**src/rtl/ucsbece154b_fifo_param.sv**
```systemverilog
// Parametrised synchronous FIFO: depth/width params, occupancy count, almost flags, flush, error pulses.
// Latency: status one cycle after request; data_o show-ahead with UCSBECE154B_FIFO_FWFT_EN, else registered on pop.
// Backpressure: push on full accepted only alongside an accepted pop; rejected requests pulse overflow_o/underflow_o.
module ucsbece154b_fifo_param #(
    parameter int DATA_WIDTH    = 32,
    parameter int NR_ENTRIES    = 8,
    parameter int AFULL_THRESH  = NR_ENTRIES - 1,
    parameter int AEMPTY_THRESH = 1
) (
    input  logic                               clk_i,
    input  logic                               rst_ni,
    input  logic                               flush_i,
    input  logic                               push_i,
    input  logic [DATA_WIDTH-1:0]              data_i,
    input  logic                               pop_i,
    output logic [DATA_WIDTH-1:0]              data_o,
    output logic                               valid_o,
    output logic                               full_o,
    output logic                               almost_full_o,
    output logic                               almost_empty_o,
    output logic [$clog2(NR_ENTRIES+1)-1:0]    count_o,
    output logic                               overflow_o,
    output logic                               underflow_o
);
    localparam int CW = $clog2(NR_ENTRIES + 1);
    localparam int PW = $clog2(NR_ENTRIES);

    logic [DATA_WIDTH-1:0] mem [NR_ENTRIES];
    logic [PW-1:0]         head, tail;
    logic [CW-1:0]         count;
    logic [31:0]           count_ext;
    logic                  pop_acc, push_acc;
    logic                  ovf_q, unf_q;

    // Depth need not be a power of two, so wrap by explicit compare.
    function automatic logic [PW-1:0] ptr_inc(input logic [PW-1:0] p);
        return (p == PW'(NR_ENTRIES - 1)) ? '0 : p + PW'(1);
    endfunction

    assign pop_acc  = pop_i & ~flush_i & (count != '0);
    assign push_acc = push_i & ~flush_i & ((count < CW'(NR_ENTRIES)) | pop_acc);

    always_ff @(posedge clk_i) begin
        if (!rst_ni) begin
            head  <= '0;
            tail  <= '0;
            count <= '0;
        end else if (flush_i) begin
            head  <= '0;
            tail  <= '0;
            count <= '0;
        end else begin
            if (push_acc) tail <= ptr_inc(tail);
            if (pop_acc)  head <= ptr_inc(head);
            count <= count + CW'(push_acc) - CW'(pop_acc);
        end
    end

    always_ff @(posedge clk_i) begin
        if (rst_ni && push_acc) mem[tail] <= data_i;
    end

    always_ff @(posedge clk_i) begin
        if (!rst_ni) begin
            ovf_q <= 1'b0;
            unf_q <= 1'b0;
        end else begin
            ovf_q <= push_i & ~flush_i & ~push_acc;
            unf_q <= pop_i & ~flush_i & ~pop_acc;
        end
    end

`ifdef UCSBECE154B_FIFO_FWFT_EN
    assign data_o = mem[head];
`else
    logic [DATA_WIDTH-1:0] data_q;

    // Holds the last popped word; flush deliberately leaves it alone.
    always_ff @(posedge clk_i) begin
        if (!rst_ni)      data_q <= '0;
        else if (pop_acc) data_q <= mem[head];
    end
    assign data_o = data_q;
`endif

    assign count_ext      = 32'(count);
    assign count_o        = count;
    assign valid_o        = (count != '0);
    assign full_o         = (count == CW'(NR_ENTRIES));
    assign almost_full_o  = (count_ext >= AFULL_THRESH);
    assign almost_empty_o = (count_ext <= AEMPTY_THRESH);
    assign overflow_o     = ovf_q;
    assign underflow_o    = unf_q;
endmodule

```
**config.mk**
```make
export PLATFORM = asap7
export DESIGN_NAME = ucsbece154b_fifo_param
export DESIGN_NICKNAME = d
export VERILOG_FILES = /design/src/rtl/ucsbece154b_fifo_param.sv
export SDC_FILE = /design/constraint.sdc
export NUM_CORES = 1
export LEC_CHECK = 0
export BUFFER_PORTS_ARGS = -buffer_cell BUFx2_ASAP7_75t_R
export CORE_MARGIN = 1
export CORE_UTILIZATION = 60
export CORNER = WC
export DETAILED_ROUTE_END_ITERATION = 7
export GPL_TIMING_DRIVEN = 0
export PLACE_DENSITY = 0.82
export SYNTH_ARGS = -nofsm -noshare
export SYNTH_HDL_FRONTEND = slang
export SYNTH_SLANG_ARGS = --single-unit
```
**constraint.sdc**
```tcl
# times in ps, capacitances in fF
create_clock -name clk_i -period 1045 [get_ports clk_i]
set_clock_uncertainty 10 [all_clocks]
set_input_delay 0 -clock clk_i [delete_from_list [all_inputs] [get_ports clk_i]]
set_output_delay 0 -clock clk_i [all_outputs]
set_load 1 [all_outputs]
```
### After elaboration in Yosys (flattened, before gate mapping)

Memories as Yosys holds them, arrays and structs flattened. A register that Yosys moved wholly into a read port is not among the register bits.
Index checks and enable logic that the tools add are counted.

* add/sub/neg operators: 4
* multipliers: 0
* div/mod/pow operators: 0
* magnitude comparators: 3
* equality and inequality tests: 3
* shift-type cells: 0
* muxes and demuxes: 4
* bitwise gates (word level): 11
* reductions and logical operators: 4

Operators with widths (count)
* adder 3 x 1 -> 3 bit, second input constant: 2
* bitwise AND 1 bit: 6
* == test 3 bit, second input constant: 2
* two-way mux 3 bit: 2
* adder 4 x 1 -> 4 bit: 1
* == test 4 bit, second input constant: 1
* greater-or-equal comparator 4 x 3 -> 1 bit, second input constant: 1
* less-or-equal comparator 4 x 1 -> 1 bit, second input constant: 1
* less-than comparator 4 bit, second input constant: 1
* inverter 1 bit: 4
* nonzero test 4 bit: 1
* subtractor 4 x 1 -> 4 bit: 1
* two-way mux 1 bit: 2
* OR reduction 2 bit: 1
* logical AND 1 bit: 1
* zero test 1 bit: 1
* OR 1 bit: 1

* register bits: 12
* latch bits: 0
* memory bits (writable): 256
* ROM bits: 0
* memories: 1

Memories
* mem: depth 8, bits a word 32, read ports 1, clocked after Yosys merged registers in 1, wr ports 1, RTL line 28 `logic [DATA_WIDTH-1:0] mem [NR_ENTRIES];`

### Logic depth before layout (Yosys ltp)

Gate-level depths: netlist (run 1).

* depth after elaboration: 8
* depth in mapped cells: 9
* mapped depth without buffers: 8

### Least setup slack after synthesis (run 1)

No wires, ideal clock.

* path type: register to register
* from: register count[3] (netlist: count_o[3])
* to: register count[2] (netlist: count_o[2])
* setup time: 28.1 ps
* data arrival time: 438.5 ps
* data required time: 1006.9 ps
* setup slack: 568.4 ps
* cell stages (with the launch flop): 10
* path buffers: 1
* period minus slack after synthesis: 476.6 ps
* path through: DFFHQNx1 > BUFx6f > AND4x2 > OR3x2 > AND2x2 > OAI21x1 > FAx1 > XNOR2x2 > XNOR2x2 > AND2x2

* word-level cells in the longest chain between the ends: 6
* elaborated cells between the ends (all ways): 7
* those cells by class: add/sub: 2; order compare: 1; bitwise: 3; reduce/logical: 1

RTL lines
* start: declaration: RTL line 30 `logic [CW-1:0] count;`
* start signal: assignment: RTL line 55 `count <= count + CW'(push_acc) - CW'(pop_acc);`
* parallel branches: the longest is 5 deep, another holds less-than comparator 4 bit
* subtractor 4 x 1 -> 4 bit (*): RTL line 55

Mark *: on every way between the ends.
A chain may end at the register's enable or synchronous reset.

### Worst setup path in the final report (run 1)

Same ends and word-level chain as after synthesis.

==> results of run 1 <==
==> state kept, by name, indices dropped and copies added, names as in the netlist <==
name and flops:
count_o 4, data_o 32, head 3, overflow_o 1, mem 256, tail 3
underflow_o 1
==> worst min-delay path, stage by stage <==
cell and delay [ps]:
BUFx2 24, BUFx2 27, BUFx2 27, BUFx2 27, BUFx2 38, AO21x1 36
==> cells in the mapped netlist, drive strengths merged, types with 2 or more instances <==
master  count  area, µm²
AND2       17       1.60
AND3       71       6.21
AND4       11       1.17
AND5        2      0.408
AO21      256       23.1
AO32       32       3.73
AOI21     128       14.9
BUF       162       18.1
DFFHQN    300       87.5
INV       239       10.5
NAND2     132       11.5
NOR2       66       5.83
OA21        2      0.204
OA211     129       15.0
OAI21       3      0.350
OR3        67       5.88
OR5         3      0.350
XNOR2       6      0.962
==> path summary, 6_finish.rpt <==
| path | startpoint | to | cells past startpoint |
|---|---|---|---|
| hold / removal | data_i[0] | mem[6][0]$_DFFE_PP_ | 6 |
| setup reg to reg | count_o[3]$_SDFF_PP0_ | count_o[2]$_SDFF_PP0_ | 9 |
| setup / recovery | count_o[3]$_SDFF_PP0_ | count_o[2]$_SDFF_PP0_ | 9 |
| hold reg to reg | mem[3][17]$_DFFE_PP_ | mem[3][17]$_DFFE_PP_ | 2 |
==> layer usage <==
layer,share of wire [%],track usage [%],wire (µm),up-vias
M5,2.3,2.54,119,4
M3,49,29.7,2490,1224
M4,15,3.92,789,133
M6,0.059,0,3,0
M7,0,0,0,-
M2,33,33.0,1690,8445
M1,-,-,-,6020
==> report_power, final <==
group          total (W)  leakage, nW  switching (W)  internal (W)
clock           0.000215          159      0.0000947      0.000120
sequential      0.000305          902      0.0000114      0.000293
combinational  0.0000722         2420      0.0000277     0.0000421
total           0.000592         3480       0.000134      0.000455
==> final cells by class <==
class,instances,area (µm²),area share (%)
plain buffers,162,18.1,7.53
clock inverters,1,0.102,0.0426
clock buffers,62,8.82,3.68
flip-flops and latches,300,87.5,36.5
multi-input cells,929,92.1,38.4
inverters,239,10.5,4.37
repair buffers,256,18.7,7.79
well taps,136,3.97,1.65
==> logic make-up after synthesis <==
logic type,after synthesis
xor gates and xnor gates,6
AOI/OAI and AO/OA,550
adders and majority gates,1
and+or+nand+nor,372
buffers and inverters,401
DFF,300
==> metrics by stage <==
stage	total power, W	cells	cell area, µm²
finish	0.000592	2085	240
CTS	0.000590	2085	240
global placement	0.000375	1843	218
global route	0.000605	2085	240
floorplan	0.000364	1630	208
detailed placement	0.000376	1843	218
==> repair_timing <==
| item | 4_1_cts | 5_1_grt |
|---|---|---|
| hold buffers | 179 | 0 |
| setup buffers | 0 | 0 |
| hold endpoints to repair | 300 | 0 |
==> impl_metrics.toml, run 1 <==
[logic_synthesis]
synth_compound_area_share_pct = 27.6
avgSynthCellArea_um2 = 0.128
ys_ff_latch = 300
synth-seq-area-share_pct = 42.0
yosys.area_share.simple_pct = 16.1
synth_comb_area_leader = "compound AO/OA/AOI/OAI gates"
ys_warn_count = 1
synth_cells = 1630
synthXorXnorAreaFrac_pct = 0.462
syn-cell-area_um2 = 208
synthAdderAreaFrac_pct = 0.0981
synthArstFlopShare_pct = 0
synth_flop_cell = "DFFHQNx1"
synthesis.nets = 1668
synth.distinct_cells = 34

[final_layout]
fill_cells = 1735
nNetsFinal = 1964
most-common-layout-cells = "320 x BUFx2, 300 x DFFHQNx1, 238 x INVx1, 208 x AO21x1, 132 x NAND2x1"
drive_above_1_share_pct = 35.5
syn_to_final_growth_pct = 15.2
antennaDiodeCount = 0
final_core_util_pct = 70.3
layout_commonest_cell = "BUFx2"

[sta]
finalCritPeriodShare_pct = 48.1
worst-slew-pin-transition_ps = 112
slew_headroom_pct = 65.1
min_period_ps = 502
report.final.slew_viol_count = 0
finalHoldViolations = 0
fmax_mhz = 1990
finalSetupViolations = 0
timing.setup.tns_ps = 0
setup_slack_ps = 543
grt_setup_unrepaired = "no"
fin_hold_ws_ps = 4.76

[clock_network]
clkSinkCount = 300
cts.repair.resized = 0
cts.path.max_buffers = 3
htree_levels = 2
cts-buffers-inserted = 38
cts-root-buf = "BUFx4"
clkTransAtPathRegs_ps = 26
clock_latency_ps = 143
cts_tree = "built"

[route]
drt_pass1_iterations = 4
via_per_inst = 7.59
vias = 15800
wl_per_cell_um = 2.44
dr.first_iter.drc_count = 291
routed_wl_um = 5100
postRouteAntennaNets = 0
route.detailed.drc = 0

[status]
outcome = "complete, no violations"

[worst_setup_path]
crit_family = "simple AND/OR/NAND/NOR gates"
startpoint_type = "register"
worstSetupEndpointType = "register"
cp.required_ps = 1152
critPathMaxStageDelay_ps = 80
crit_fanout = 9
r2r_setup_slack_ps = 543
arrival_ps = 609
worst-setup-path-type = "reg2reg"
critPathSlowestCell = "DFFHQNx1"
critical_path_buf_inv_count = 1
worstPathCellList = "BUFx6f, AND4x2, OR3x2, AND2x2, OAI21x1, FAx1, XNOR2x2, XNOR2x2, AND2x2"

[grt]
grt_overflow = 0
grt_usage_pct = 14.2
grt_max_degree = 12
grt_pass1_vias = 14300
grt_pass1_wl_um = 7670

[placed_design]
gp_congestion = 0.585
dp_hpwl_um = 3450
portBuffers = 77
dp_slack_ps = 547

[run]
cap_violations = 0

[floorplan]
dieHeight_um = 20.6
core_um2 = 341
die_x_um = 20.6
rows = 68
ioPinCount = 79
die-area_um2 = 425
start_util_pct = 61.0

[worst_hold_path]
hp-class = "in2reg"

[power]
powerDensity_nw_per_um2 = 2470
ir_drop_uv = 859
p_leak_nw = 3480
Power figures use the tool's default switching activity.
==> inputs of run 2 (changes only) <==
- ABC_AREA: not set -> 1
- CORE_UTILIZATION: 60 -> 56
- PLACE_DENSITY: 0.82 -> 0.8
- clock period: 1045 -> 440 ps (I/O delays scaled with it)
==> impl_metrics.toml, run 2 <==
[status]
outcome = "complete, no violations"

[worst_hold_path]
hp-class = "in2reg"

[worst_setup_path]
crit_family = "buffers and inverters"
crit_fanout = 5
r2r_cells = 10
r2r_setup_slack_ps = 0.4
worst-setup-path-type = "reg2reg"
worstPathCellList = "BUFx6f, AOI21x1, NOR2x2, BUFx6f, NOR2x2, INVx2, AO21x1, FAx1, XOR2x2, NOR2x1"
timing.rr.start = "count_o[3]$_SDFF_PP0_"
crit_cells = 10
worstSetupEndpointType = "register"
critPathMaxStageDelay_ps = 80
startpoint_type = "register"
r2r-end = "count_o[2]$_SDFF_PP0_"
cp.required_ps = 551
crit_end = "count_o[2]$_SDFF_PP0_"
critPathSlowestCell = "DFFHQNx1"
critical_path_buf_inv_count = 3
arrival_ps = 551
crit_start = "count_o[3]$_SDFF_PP0_"

[clock_network]
cts-root-buf = "BUFx4"
cts-buffers-inserted = 39
clkTransAtPathRegs_ps = 23
clock_latency_ps = 143
clkSinkCount = 300
cts.path.max_buffers = 3
cts_tree = "built"
htree_levels = 2

[placed_design]
dp_hpwl_um = 3970
placed_cells = 2130
dp_slack_ps = -58.3
portBuffers = 46
gp_congestion = 0.599

[sta]
finalCritPeriodShare_pct = 99.9
min_period_ps = 440
fmax_mhz = 2270
finalHoldViolations = 0
finalSetupViolations = 0
setup_slack_ps = 0.398
worst-slew-pin-transition_ps = 148
slew_headroom_pct = 53.8
report.final.slew_viol_count = 0
grt_setup_unrepaired = "yes"
timing.setup.tns_ps = 0

[grt]
grt_max_degree = 20
grt_pass1_wl_um = 8610
grt_overflow = 0
grt_usage_pct = 13.5
grt_pass1_vias = 15700

[final_layout]
largest_reg_flops = 256
multiInputGateArea_um2 = 127
drive_above_1_share_pct = 22.0
nNetsFinal = 2233
antennaDiodeCount = 0
most-common-layout-cells = "483 x OAI21x1, 307 x BUFx2, 300 x DFFHQNx1, 274 x INVx1, 263 x NOR2x1"
fin_cells = 2373
layout_commonest_cell = "OAI21x1"
syn_to_final_growth_pct = 14.1
top_register = "mem"
seqCellArea_um2 = 87.5
fill_cells = 2220

[route]
vias = 17200
postRouteAntennaNets = 0
routed_wl_um = 5720
wl_per_cell_um = 2.41
via_per_inst = 7.24
drt_pass1_iterations = 4
dr.first_iter.drc_count = 215
route.detailed.drc = 0

[logic_synthesis]
synth_top_cell_area_share_pct = 36.4
synth_compound_area_share_pct = 28.6
syn-cell-area_um2 = 240
synthAdderAreaFrac_pct = 0.0849
synth_flop_cell = "DFFHQNx1"
synthXorXnorAreaFrac_pct = 0.133
synth-seq-area-share_pct = 36.4
synth_comb_area_leader = "compound AO/OA/AOI/OAI gates"
ys_warn_count = 1
synth.distinct_cells = 27
yosys.area_share.simple_pct = 23.7
synthArstFlopShare_pct = 0
avgSynthCellArea_um2 = 0.124
yosys-top-cells-count = "483 x OAI21x1, 300 x DFFHQNx1, 279 x INVx1"
ys_ff_latch = 300
yosys.area.top_type = "DFFHQNx1"
synth_cells = 1932
synthesis.nets = 1970
synth.most_common_cell = "OAI21x1"
netlist_top_cells_area = "DFFHQNx1 36%, OAI21x1 23%, NOR2x1 9.6%, NAND2x1 8.7%, INVx1 5.1%"

[power]
ir_drop_uv = 2610
p_leak_nw = 3630
powerDensity_nw_per_um2 = 5120

[floorplan]
start_util_pct = 56.6
ioPinCount = 79
rows = 76
core_um2 = 424
dieHeight_um = 22.7
die_x_um = 22.7
die-area_um2 = 516

[run]
cap_violations = 0
run 2: cell count changes after synthesis, moves of 27 or more:
cell | previous run | this run
AO21x2 | 48 | 0
BUFx6f | 29 | 2
OAI21x1 | 3 | 483
BUFx2 | 54 | 113
NAND2x1 | 132 | 238
AO32x1 | 32 | 0
INVx1 | 238 | 279
NAND3x1 | 0 | 66
AO21x1 | 208 | 2
OR3x1 | 66 | 3
OA211x2 | 129 | 0
AOI21x1 | 128 | 101
NOR2x1 | 65 | 265
AND3x1 | 71 | 6
run 2: worst min-delay path by stage:
stage                    start                     to  cells past startpoint
floorplan               rst_ni  count_o[1]$_SDFF_PP0_                      1
global placement        push_i  overflow_o$_SDFF_PN0_                      2
detailed placement      push_i  overflow_o$_SDFF_PN0_                      2
CTS                 data_i[22]   mem[3][22]$_DFFE_PP_                      7
global route        data_i[11]   mem[1][11]$_DFFE_PP_                      7
finish              data_i[25]   mem[5][25]$_DFFE_PP_                      7
run 2: cell families after synthesis:
| kind of cell | Yosys count |
|---|---|
| buf+inv | 448 |
| flops | 300 |
| fa+ha+maj | 1 |
| compound gates | 589 |
| xor+xnor | 2 |
| simple gates | 592 |
run 2: report_power, final:
part           switching (W)  leakage [nW]  internal, W  total, W
clock               0.000230           166     0.000299  0.000529
combinational      0.0000914          2630    0.0000731  0.000167
sequential         0.0000214           831     0.000685  0.000708
run 2: layout make-up:
type,instances,share of cell area (%)
inverters,282,4.55
clock buffers,67,3.41
well taps,152,1.62
plain buffers,163,6.05
repair buffers,225,6.03
multi-input cells,1184,46.4
flip-flops and latches,300,31.9
run 2: routing by layer:
| layer | wire [µm] | track usage (%) |
|---|---|---|
| M5 | 143 | 2.24 |
| M2 | 2020 | 30.6 |
| M7 | 0 | 0 |
| M6 | 0 | 0 |
| M3 | 2910 | 29.3 |
| M4 | 636 | 3.14 |
run 2: repair_timing:
action | 4_1_cts | 5_1_grt
resized for setup | 50 | 65
hold buffers | 157 | 1
hold endpoints to repair | 270 | 1
cloned | 0 | 1
pin swaps | 4 | 5
setup endpoints to repair | 248 | 190
setup buffers | 12 | 8
run 2: metrics by stage:
stage               hold slack (ps)  util, %  total power (W)  instance area, µm²
CTS                           0.372     63.9          0.00140                 271
global placement               27.8     58.5         0.000871                 248
finish                         4.91     64.6          0.00140                 274
detailed placement             27.6     58.5         0.000874                 248
global route                  0.677     64.6          0.00144                 274
floorplan                     -6.12        -         0.000856                 240
run 2: worst register-to-register path, stage delays in order (launching register included):
cell,delay [ps]
DFFHQNx1,80
BUFx6f,36
AOI21x1,36
NOR2x2,43
BUFx6f,39
NOR2x2,18
INVx2,14
AO21x1,36
FAx1,38
XOR2x2,52
NOR2x1,18
